==> config.mk <==
export PLATFORM = ihp-sg13g2
export DESIGN_NAME = traffic_light_ctrl
export DESIGN_NICKNAME = d
export VERILOG_FILES = /design/src/rtl/traffic_light_ctrl.sv
export SDC_FILE = /design/constraint.sdc
export NUM_CORES = 1
export LEC_CHECK = 0
export ABC_AREA = 1
export BUFFER_PORTS_ARGS = -buffer_cell sg13g2_buf_2
export CAP_MARGIN = 20
export CORE_AREA = 22 22 123 136
export CTS_CLUSTER_DIAMETER = 100
export CTS_CLUSTER_SIZE = 5
export DETAILED_ROUTE_END_ITERATION = 10
export DIE_AREA = 0 0 145 158
export PLACE_DENSITY_LB_ADDON = 0.12
export SETUP_SLACK_MARGIN = 0.5
export SLEW_MARGIN = 20
export SYNTH_ARGS = -nofsm -noshare
export SYNTH_HDL_FRONTEND = slang
export SYNTH_SLANG_ARGS = --single-unit
==> constraint.sdc <==
create_clock -name CLK -period 1.9 [get_ports CLK]
set_input_delay 0.19 -clock CLK [delete_from_list [all_inputs] [get_ports CLK]]
set_output_delay 0.19 -clock CLK [all_outputs]
set_load 0.02 [all_outputs]
==> src/rtl/traffic_light_ctrl.sv <==
// ============================================================================
// traffic_light_ctrl
// ----------------------------------------------------------------------------
// Two-approach actuated traffic-light controller. A prescaler divides the
// board clock down to a one-clock timing tick. All phase timing advances on
// that tick. Greens gap out when the own-approach sensor drops after the
// minimum green. They max out after T_GREEN_MAX when cross demand persists.
// With no opposing demand the current green rests indefinitely.
// Pedestrian buttons are latched on any clock. A latched request both
// creates demand and arms the walk signal of the next matching green.
//
// Ports
//   CLK     in   board clock (the only clock)
//   RST     in   asynchronous, active-high reset
//   SA, SB  in   vehicle present on approach A / B (sampled on tick only)
//   PBTN_A  in   pedestrian request parallel to A (latched, any width)
//   PBTN_B  in   pedestrian request parallel to B
//   A, B    out  lights: 2'b00 red, 2'b01 yellow, 2'b10 green
//   PA, PB  out  walk signals parallel to A / B
//   PHASE   out  current state code (debug)
//   TICK    out  one-clock timing tick (debug)
// All outputs come straight from flops.
// ============================================================================
module traffic_light_ctrl #(
   parameter int unsigned TICK_DIV    = 50_000_000,
   parameter int unsigned T_GREEN_MIN = 5,
   parameter int unsigned T_GREEN_MAX = 30,
   parameter int unsigned T_YELLOW    = 3,
   parameter int unsigned T_ALLRED    = 1,
   parameter int unsigned T_WALK      = 4,
   parameter int unsigned CNT_W       = 8
) (
   input  logic       CLK,
   input  logic       RST,
   input  logic       SA,
   input  logic       SB,
   input  logic       PBTN_A,
   input  logic       PBTN_B,
   output logic [1:0] A,
   output logic [1:0] B,
   output logic       PA,
   output logic       PB,
   output logic [2:0] PHASE,
   output logic       TICK
);

   // ------------------------------------------------------------------------
   // Constants
   // ------------------------------------------------------------------------
   localparam int unsigned PCNT_W = (TICK_DIV > 1) ? $clog2(TICK_DIV) : 1;
   // Elapsed count is one bit wider so tcnt+1 never wraps at saturation.
   localparam int unsigned EL_W   = CNT_W + 1;

   localparam logic [PCNT_W-1:0] PCNT_LAST = PCNT_W'(TICK_DIV - 1);
   localparam logic [PCNT_W-1:0] PCNT_ZERO = {PCNT_W{1'b0}};
   localparam logic [PCNT_W-1:0] PCNT_ONE  = PCNT_W'(1);

   localparam logic [EL_W-1:0]   EL_ONE    = EL_W'(1);
   localparam logic [EL_W-1:0]   EL_GMIN   = EL_W'(T_GREEN_MIN);
   localparam logic [EL_W-1:0]   EL_GMAX   = EL_W'(T_GREEN_MAX);
   localparam logic [EL_W-1:0]   EL_YEL    = EL_W'(T_YELLOW);
   localparam logic [EL_W-1:0]   EL_ARED   = EL_W'(T_ALLRED);

   localparam logic [CNT_W-1:0]  TC_ZERO   = {CNT_W{1'b0}};
   localparam logic [CNT_W-1:0]  TC_ONE    = CNT_W'(1);
   localparam logic [CNT_W-1:0]  TC_SAT    = CNT_W'(T_GREEN_MAX);
   localparam logic [CNT_W-1:0]  TC_WALK   = CNT_W'(T_WALK);

   // State codes are visible on PHASE and must stay stable.
   localparam logic [2:0] ST_ALLRED_BA = 3'd0;
   localparam logic [2:0] ST_A_GREEN   = 3'd1;
   localparam logic [2:0] ST_A_YELLOW  = 3'd2;
   localparam logic [2:0] ST_ALLRED_AB = 3'd3;
   localparam logic [2:0] ST_B_GREEN   = 3'd4;
   localparam logic [2:0] ST_B_YELLOW  = 3'd5;

   localparam logic [1:0] LAMP_RED     = 2'b00;
   localparam logic [1:0] LAMP_YELLOW  = 2'b01;
   localparam logic [1:0] LAMP_GREEN   = 2'b10;

   // ------------------------------------------------------------------------
   // Helpers
   // ------------------------------------------------------------------------
   // Lamp for one approach given the state and that approach's own codes.
   // Anything that is not the approach's own green/yellow shows red, which
   // keeps the opposing approach red by construction.
   function automatic logic [1:0] lamp_decode(input logic [2:0] st,
                                              input logic [2:0] st_green,
                                              input logic [2:0] st_yellow);
      logic [1:0] lamp;
      if (st == st_green) begin
         lamp = LAMP_GREEN;
      end else if (st == st_yellow) begin
         lamp = LAMP_YELLOW;
      end else begin
         lamp = LAMP_RED;
      end
      return lamp;
   endfunction

   // Green may end once the minimum has run, someone is waiting across, and
   // either the own approach is empty (gap-out) or the maximum is reached.
   function automatic logic green_done(input logic [EL_W-1:0] elapsed,
                                       input logic            opp_demand,
                                       input logic            own_sensor);
      return (elapsed >= EL_GMIN) && opp_demand &&
             (!own_sensor || (elapsed >= EL_GMAX));
   endfunction

   // ------------------------------------------------------------------------
   // Registers and next-state signals
   // ------------------------------------------------------------------------
   logic [PCNT_W-1:0] pcnt_r,   pcnt_nx_s;
   logic              tick_r,   tick_nx_s;
   logic [2:0]        state_r,  state_nx_s;
   logic [CNT_W-1:0]  tcnt_r,   tcnt_nx_s;
   logic              req_a_r,  req_a_nx_s;
   logic              req_b_r,  req_b_nx_s;
   logic              walk_a_r, walk_a_nx_s;
   logic              walk_b_r, walk_b_nx_s;
   logic [1:0]        a_r,      a_nx_s;
   logic [1:0]        b_r,      b_nx_s;
   logic              pa_r,     pa_nx_s;
   logic              pb_r,     pb_nx_s;

   logic [EL_W-1:0]   elapsed_s;
   logic              demand_a_s;
   logic              demand_b_s;
   logic              enter_a_s;
   logic              enter_b_s;
   logic              state_chg_s;

   // ------------------------------------------------------------------------
   // Prescaler
   // ------------------------------------------------------------------------
   // Next prescaler count and the registered tick that marks its last value.
   always_comb begin
      pcnt_nx_s = pcnt_r;
      if (pcnt_r == PCNT_LAST) begin
         pcnt_nx_s = PCNT_ZERO;
      end else begin
         pcnt_nx_s = pcnt_r + PCNT_ONE;
      end
      // Registering the compare on the next count keeps TICK aligned with
      // the cycle in which pcnt holds its last value.
      tick_nx_s = (pcnt_nx_s == PCNT_LAST);
   end

   // Prescaler and tick flops.
   always_ff @(posedge CLK or posedge RST) begin
      if (RST) begin
         pcnt_r <= PCNT_ZERO;
         tick_r <= 1'b0;
      end else begin
         pcnt_r <= pcnt_nx_s;
         tick_r <= tick_nx_s;
      end
   end

   // ------------------------------------------------------------------------
   // Phase sequencing
   // ------------------------------------------------------------------------
   // Elapsed ticks including the current one, plus latched demand.
   always_comb begin
      elapsed_s  = {1'b0, tcnt_r} + EL_ONE;
      demand_a_s = SA | req_a_r;
      demand_b_s = SB | req_b_r;
   end

   // Next phase; only a tick may move the state.
   always_comb begin
      state_nx_s = state_r;
      if (tick_r) begin
         case (state_r)
            ST_ALLRED_BA: begin
               if (elapsed_s >= EL_ARED) begin
                  state_nx_s = ST_A_GREEN;
               end else begin
                  state_nx_s = state_r;
               end
            end
            ST_A_GREEN: begin
               if (green_done(elapsed_s, demand_b_s, SA)) begin
                  state_nx_s = ST_A_YELLOW;
               end else begin
                  state_nx_s = state_r;
               end
            end
            ST_A_YELLOW: begin
               if (elapsed_s >= EL_YEL) begin
                  state_nx_s = ST_ALLRED_AB;
               end else begin
                  state_nx_s = state_r;
               end
            end
            ST_ALLRED_AB: begin
               if (elapsed_s >= EL_ARED) begin
                  state_nx_s = ST_B_GREEN;
               end else begin
                  state_nx_s = state_r;
               end
            end
            ST_B_GREEN: begin
               if (green_done(elapsed_s, demand_a_s, SB)) begin
                  state_nx_s = ST_B_YELLOW;
               end else begin
                  state_nx_s = state_r;
               end
            end
            ST_B_YELLOW: begin
               if (elapsed_s >= EL_YEL) begin
                  state_nx_s = ST_ALLRED_BA;
               end else begin
                  state_nx_s = state_r;
               end
            end
            default: begin
               // Unused codes fall back to a safe all-red state.
               state_nx_s = ST_ALLRED_BA;
            end
         endcase
      end else begin
         state_nx_s = state_r;
      end
   end

   // Phase timer: clears on any state change, counts ticks, saturates.
   always_comb begin
      state_chg_s = (state_nx_s != state_r);
      tcnt_nx_s   = tcnt_r;
      if (state_chg_s) begin
         tcnt_nx_s = TC_ZERO;
      end else if (tick_r && (tcnt_r < TC_SAT)) begin
         tcnt_nx_s = tcnt_r + TC_ONE;
      end else begin
         tcnt_nx_s = tcnt_r;
      end
   end

   // State and phase timer flops.
   always_ff @(posedge CLK or posedge RST) begin
      if (RST) begin
         state_r <= ST_ALLRED_BA;
         tcnt_r  <= TC_ZERO;
      end else begin
         state_r <= state_nx_s;
         tcnt_r  <= tcnt_nx_s;
      end
   end

   // ------------------------------------------------------------------------
   // Pedestrian requests and walk arming
   // ------------------------------------------------------------------------
   // On entry to a green the request is consumed (a press in that same clock
   // is consumed too) and the walk flag is armed from request-or-press.
   always_comb begin
      enter_a_s = (state_nx_s == ST_A_GREEN) && (state_r != ST_A_GREEN);
      enter_b_s = (state_nx_s == ST_B_GREEN) && (state_r != ST_B_GREEN);

      req_a_nx_s  = req_a_r;
      walk_a_nx_s = walk_a_r;
      if (enter_a_s) begin
         req_a_nx_s  = 1'b0;
         walk_a_nx_s = req_a_r | PBTN_A;
      end else if (PBTN_A) begin
         req_a_nx_s  = 1'b1;
         walk_a_nx_s = walk_a_r;
      end else begin
         req_a_nx_s  = req_a_r;
         walk_a_nx_s = walk_a_r;
      end

      req_b_nx_s  = req_b_r;
      walk_b_nx_s = walk_b_r;
      if (enter_b_s) begin
         req_b_nx_s  = 1'b0;
         walk_b_nx_s = req_b_r | PBTN_B;
      end else if (PBTN_B) begin
         req_b_nx_s  = 1'b1;
         walk_b_nx_s = walk_b_r;
      end else begin
         req_b_nx_s  = req_b_r;
         walk_b_nx_s = walk_b_r;
      end
   end

   // Request and walk-arm flops.
   always_ff @(posedge CLK or posedge RST) begin
      if (RST) begin
         req_a_r  <= 1'b0;
         req_b_r  <= 1'b0;
         walk_a_r <= 1'b0;
         walk_b_r <= 1'b0;
      end else begin
         req_a_r  <= req_a_nx_s;
         req_b_r  <= req_b_nx_s;
         walk_a_r <= walk_a_nx_s;
         walk_b_r <= walk_b_nx_s;
      end
   end

   // ------------------------------------------------------------------------
   // Output decode
   // ------------------------------------------------------------------------
   // Outputs are decoded from the next register values and then registered,
   // so they change on exactly the same edge as the state they describe.
   always_comb begin
      a_nx_s  = lamp_decode(state_nx_s, ST_A_GREEN, ST_A_YELLOW);
      b_nx_s  = lamp_decode(state_nx_s, ST_B_GREEN, ST_B_YELLOW);
      pa_nx_s = (state_nx_s == ST_A_GREEN) && walk_a_nx_s &&
                (tcnt_nx_s < TC_WALK);
      pb_nx_s = (state_nx_s == ST_B_GREEN) && walk_b_nx_s &&
                (tcnt_nx_s < TC_WALK);
   end

   // Output flops.
   always_ff @(posedge CLK or posedge RST) begin
      if (RST) begin
         a_r  <= LAMP_RED;
         b_r  <= LAMP_RED;
         pa_r <= 1'b0;
         pb_r <= 1'b0;
      end else begin
         a_r  <= a_nx_s;
         b_r  <= b_nx_s;
         pa_r <= pa_nx_s;
         pb_r <= pb_nx_s;
      end
   end

   assign A     = a_r;
   assign B     = b_r;
   assign PA    = pa_r;
   assign PB    = pb_r;
   assign PHASE = state_r;
   assign TICK  = tick_r;

endmodule
==> results of run 1 <==
-- final timing paths --
path / from / to / cells after the start
max in group asynchronous: RST / B[1] / 4
min reg2reg: pcnt_r[1] / pcnt_r[1] / 1
max: tcnt_r[1] / PA / 18
max reg2reg: tcnt_r[1] / PA / 18
min: PBTN_A / req_a_r / 3
min in group asynchronous: RST / PA / 3
-- flip-flops by register name (all words and copies together) (netlist names), 2 cells and up --
signal	cells
tcnt_r	8
B	2
A	2
PHASE	3
pcnt_r	26
-- cells by family after synthesis --
| kind of cell | count (synthesis) |
|---|---|
| xor gates and xnor gates | 9 |
| and+or+nand+nor | 223 |
| DFF | 48 |
| buffers and inverters | 59 |
| AOI/OAI and AO/OA | 22 |
-- stage by stage --
stage          utilization [%]  hold WS [ns]  cell area (µm²)
2_1_floorplan                -         0.255             4940
6_report                  55.5         0.153             6130
4_1_cts                   53.0         0.145             5860
5_1_grt                   55.5         0.142             6130
3_3_place_gp              48.2         0.269             5330
3_5_place_dp              48.2         0.271             5330
-- layout make-up --
cell class                      count  area, µm²  share of cell area (%)
Timing Repair Buffer              101        797                    13.0
Inverter                           59        334                    5.45
Multi-Input combinational cell    254       2460                    40.1
Clock buffer                       15        174                    2.84
Sequential cell                    48       2370                    38.6
-- routing by layer --
layer / wire length (µm) / vias to the layer above / share of wire [%] / global-route usage (%)
Metal4: 380 / 0 / 4.1 / 0.399
Metal3: 3590 / 55 / 39 / 7.95
Metal5: 0 / - / 0 / 0
Metal1: - / 1422 / - / -
Metal2: 5220 / 1129 / 57 / 15.3
-- cells in the mapped netlist --
master    instances
nor4_1            3
a21oi_1          11
inv_1            59
nor2b_2           2
xor2_1            3
nand2b_1          7
and2_1            4
nand3b_1          2
nor2b_1          10
nand3_1          33
nor3_2            4
nand2_2           1
nand2_1          70
nand4_1           9
nor2_1           56
xnor2_1           6
and3_1            1
nor3_1           21
dfrbpq_1         48
o21ai_1          11
-- timing repair --
item	4_1_cts	5_1_grt
pin swaps	16	28
gates resized for setup	30	36
endpoints found under the hold margin	0	0
endpoints found under the setup margin	30	36
setup buffers	32	20
-- power breakdown --
group | total, W | switching [W] | internal, W
Sequential | 0.00134 | 0.0000000000000000000567 | 0.00134
Clock | 0.000448 | 0.000238 | 0.000210
Combinational | 0.0000216 | 0.0000159 | 0.00000559
-- worst max-delay path, stage by stage, from the launching register on --
cell      delay [ns]
dfrbpq_2        0.21
nand2_2         0.06
nor2_2          0.09
nand3_1         0.14
nand2_1         0.07
nand3_1         0.11
nor2_1          0.10
nand3_1         0.09
buf_4           0.11
nand2_2         0.03
nand2_2         0.05
nand2_2         0.05
nor2_2          0.05
nor3_2          0.12
buf_1           0.10
inv_2           0.04
nor2_2          0.06
nand3_1         0.15
nor3_2          0.09
==> impl_metrics.yaml, run 1 <==
outcome:
  outcome: "finished, final reports clean"
cts:
  cts_tree: "built"
  clk_pin_slew_ns: 0.05
  clock_sinks: 48
  holdBufCountCts: 0
  htreeDepth: 3
  insertion_delay_ns: 0.24
  cts_buffers: 9
  clk_root_buffer_cell: "buf_4"
  clockBufferDepth: 2
synth:
  yosysWarnings: 1
  synthTopCellsByArea: "dfrbpq_1 (48%), nand2_1 (10%), nor2_1 (8.3%)"
  synth_compound_area_share_pct: 4.10
  muxShareOfSynthArea_pct: 0
  synthDistinctLibCells: 20
  synthSimpleGateAreaFrac_pct: 38.3
  synthXorXnorAreaFrac_pct: 2.68
  synth_top_area_share_pct: 48.3
  synthesis.nets: 367
  postSynthAreaPerCell_um2: 13.5
  synthCells: 361
  ys_seq_elements: 48
  synth_largest_area_cell: "dfrbpq_1"
  seq_area_frac_synth_pct: 48.3
  synth_area_um2: 4870
  synth_comb_area_leader: "simple AND/OR/NAND/NOR gates"
global_routing:
  grt_max_degree: 9
  first_global_vias: 2560
  grt_pass1_wl_mm: 14.6
  antenna_found_initial: 0
  grt_overflow_total: 0
  grtUsageTotal_pct: 5.62
timing:
  final.setup.tns_ns: 0
  hold_viol: 0
  min_period_ns: 1.83
  relSlewSlack_pct: 88.7
  slew_violations: 0
  setup-violations-final: 0
  fmax_ghz: 0.546
  final.setup.worst_slack_ns: 0.0680
  fin_worst_skew_ns: 0.00705
  grt_setup_unrepaired: "yes"
  post-route-period-util_pct: 96.4
  tightest_slew_ns: 0.283
  drv_fanout: 0
final_layout:
  nFillCells: 626
  diodes: 0
  final_common_cell: "buf_1"
  final_cell_mix: "buf_1 (78), inv_1 (52), nand2_1 (49), dfrbpq_1 (40), nor2_1 (34)"
  syn2layout_area_growth_pct: 25.9
  stdcell_count: 477
  drive_above_1_share_pct: 25.2
  nets: 479
placed_design:
  port_buffers: 15
  place_ws_ns: 0.0345
  dp.cells: 410
  gp_congestion: 0.489
  dpl.hpwl_mm: 6.53
floorplan:
  die_y_um: 158
  die_area_um2: 22900
  boundaryPins: 16
  floorplan.initialDensity_pct: 44.1
  dieWidth_um: 145
  std_cell_rows: 29
  core_um2: 11000
  n_tap_cell: 0
routing:
  ant_nets: 0
  drc: 0
  drt_iter0_drc: 150
  drt-total-wl_mm: 9.19
  wl_per_cell_um: 19.3
  dr.pass1.iters: 4
  viasPerCell: 5.46
  vias: 2606
pwr:
  finalPower_w: 0.00181
  power.leakage_nw: 335
  powerDensity_nw_per_um2: 295
  ir_drop_mv: 2.16
critical_path:
  worst_setup_path_start_kind: "flop"
  rrSetupSlack_ns: 0.07
  cp-end-kind: "flop"
  required_ns: 2.01
  crit_path_max_fanout: 5
  arrival_ns: 1.94
  crit_type: "flop to flop"
worst_hold_path:
  hold_path_class: "input port to flop"
flow_run:
  maxCapViolCount: 0
No activity file was read; power rests on OpenSTA's default activity.
==> inputs of run 2 (changes only) <==
Settings changed: GPL_TIMING_DRIVEN from default to 0, REMOVE_ABC_BUFFERS from default to 1.
==> impl_metrics.yaml, run 2 (synthesis gave the netlist of run 1 again) <==
outcome:
  outcome: "complete, but fails checks"
  violations: "setup timing"
pwr:
  power.internal_w: 0.00152
  switching_share_pct: 13.4
  ir_drop_mv: 2.54
  power_frac_seq_pct: 76.3
  p_sw_w: 0.000236
  power.leakage_nw: 328
  powerDensity_nw_per_um2: 278
  clock_power_share_pct: 22.4
  comb_power_share_pct: 1.3
timing:
  grt_setup_unrepaired: "yes"
  hold_viol: 0
  tightest_slew_ns: 0.256
  relSlewSlack_pct: 89.8
  fmax_ghz: 0.501
  post-route-period-util_pct: 105
  final.setup.tns_ns: -0.446
  slew_violations: 0
  drv_fanout: 0
  setup-violations-final: 6
  final.setup.worst_slack_ns: -0.0949
  min_period_ns: 1.99
  fin_worst_skew_ns: 0.00466
critical_path:
  crit_type: "flop to flop"
  required_ns: 2.02
  crit_path_max_fanout: 7
  arrival_ns: 2.11
  crit_chain: "nand3_1, nor2_2, xnor2_1, nand3_1, nor2_1, nand3_1, buf_4, nand3_1, nand2_1, nand2_1, nor2b_2, nand2_2, nor2_2, nand2b_1, o21ai_1, nor3_2"
  crit_slowest_cell: "dfrbpq_2"
  max_stage_delay_ns: 0.22
  crit_path_frequent_cell: "nand3_1"
  worst_setup_path_start_kind: "flop"
  cp-end-kind: "flop"
global_routing:
  antenna_found_initial: 0
  grt_pass1_wl_mm: 16.0
  first_global_vias: 2638
  grtUsageTotal_pct: 6.18
  grt_overflow_total: 0
  grt_max_degree: 9
cts:
  holdBufCountCts: 0
  cts_buffers: 9
  insertion_delay_ns: 0.23
  cts_tree: "built"
  clockBufferDepth: 2
  clock_sinks: 48
  clk_pin_slew_ns: 0.05
  htreeDepth: 3
  clk_root_buffer_cell: "buf_4"
routing:
  wl_metal2_mm: 5.64
  dr_wl_metal3_mm: 3.80
  dr.pass1.iters: 5
  ant_nets: 0
  route.top_layer_used: "Metal4"
  drt-total-wl_mm: 10.3
  wl_per_cell_um: 20.7
  drc: 0
  viasPerCell: 5.81
  vias: 2895
  drt_iter0_drc: 229
  dr_wl_metal4_um: 857
placed_design:
  place_area_um2: 5070
  dpl.hpwl_mm: 6.26
  port_buffers: 15
  gp_congestion: 0.496
final_layout:
  diodes: 0
  nets: 506
  largest_register_ffs: 26
  final_cell_mix: "buf_1 (98), inv_1 (52), nand2_1 (51), dfrbpq_1 (40), nor2_1 (34)"
  syn2layout_area_growth_pct: 29.7
  drive_above_1_share_pct: 24.5
  final_common_cell: "buf_1"
  stdcell_area_um2: 6320
  largest_register: "pcnt_r"
  final_core_util_pct: 57.2
floorplan:
  die_area_um2: 22900
  core_um2: 11000
  die_y_um: 158
  boundaryPins: 16
  n_tap_cell: 0
  floorplan.initialDensity_pct: 44.1
  std_cell_rows: 29
  dieWidth_um: 145
flow_run:
  maxCapViolCount: 0
worst_hold_path:
  hold_path_class: "input port to flop"
-- run 2: cell count changes in the layout (fill, tap and decap cells not counted), sizes merged --
cell / previous run / this run
buf: 116 / 137
-- run 2: what timing repair did --
| action | 4_1_cts | 5_1_grt |
|---|---|---|
| pin swaps | 36 | 45 |
| setup endpoints to repair | 36 | 36 |
| gates resized for setup | 59 | 30 |
| setup buffers | 79 | 25 |
-- run 2: metal layers --
metal | vias up | track usage, %
Metal1 | 1473 | -
Metal2 | 1275 | 17.8
Metal3 | 147 | 8.01
Metal4 | 0 | 0.441
Metal5 | - | 0
-- run 2: cell type report --
class                   instances  area [µm²]
clock buffers                   9         131
flip-flops and latches         48        2370
fillers                       601        4730
repair buffers                128        1010
inverters                      59         337
multi-input cells             254        2470
-- run 2: worst max-delay path, delay by kind of cell, from the launching register on --
family	cells	cell delay (ns)
AO/OA/AOI/OAI	1	0.09
XOR/XNOR	1	0.12
buffers and inverters	1	0.12
flip-flops	1	0.22
AND/OR/NAND/NOR	13	1.33
-- run 2: power groups by stage --
stage / Sequential, W / Clock [W] / Combinational, W
global placement: 0.00136 / 0 / 0.0000181
global route: 0.00134 / 0.000445 / 0.0000263
finish: 0.00134 / 0.000393 / 0.0000234
CTS: 0.00134 / 0.000408 / 0.0000241
detailed placement: 0.00136 / 0 / 0.0000240
floorplan: 0.00136 / 0 / 0.0000110
-- run 2: path summary, 6_finish.rpt --
kind,start,end,slack (ns),cells after the start
max in group asynchronous,RST,pcnt_r[3],1.06,5
min in group asynchronous,RST,pcnt_r[25],0.30,3
setup reg to reg,tcnt_r[0],PA,-0.09,16
hold reg to reg,pcnt_r[3],pcnt_r[3],0.30,1
hold / removal,PBTN_A,req_a_r,0.15,3
setup / recovery,tcnt_r[0],PA,-0.09,16
-- run 2: per-stage QoR --
| stage | setup WS, ns | cells | total power [W] | hold WS (ns) |
|---|---|---|---|---|
| floorplan | 0.0578 | 361 | 0.00137 | 0.269 |
| global placement | -0.329 | 376 | 0.00138 | 0.285 |
| detailed placement | -0.326 | 385 | 0.00138 | 0.292 |
| CTS | -0.0276 | 473 | 0.00177 | 0.134 |
| global route | -0.241 | 498 | 0.00181 | 0.126 |
| finish | -0.0949 | 498 | 0.00176 | 0.151 |
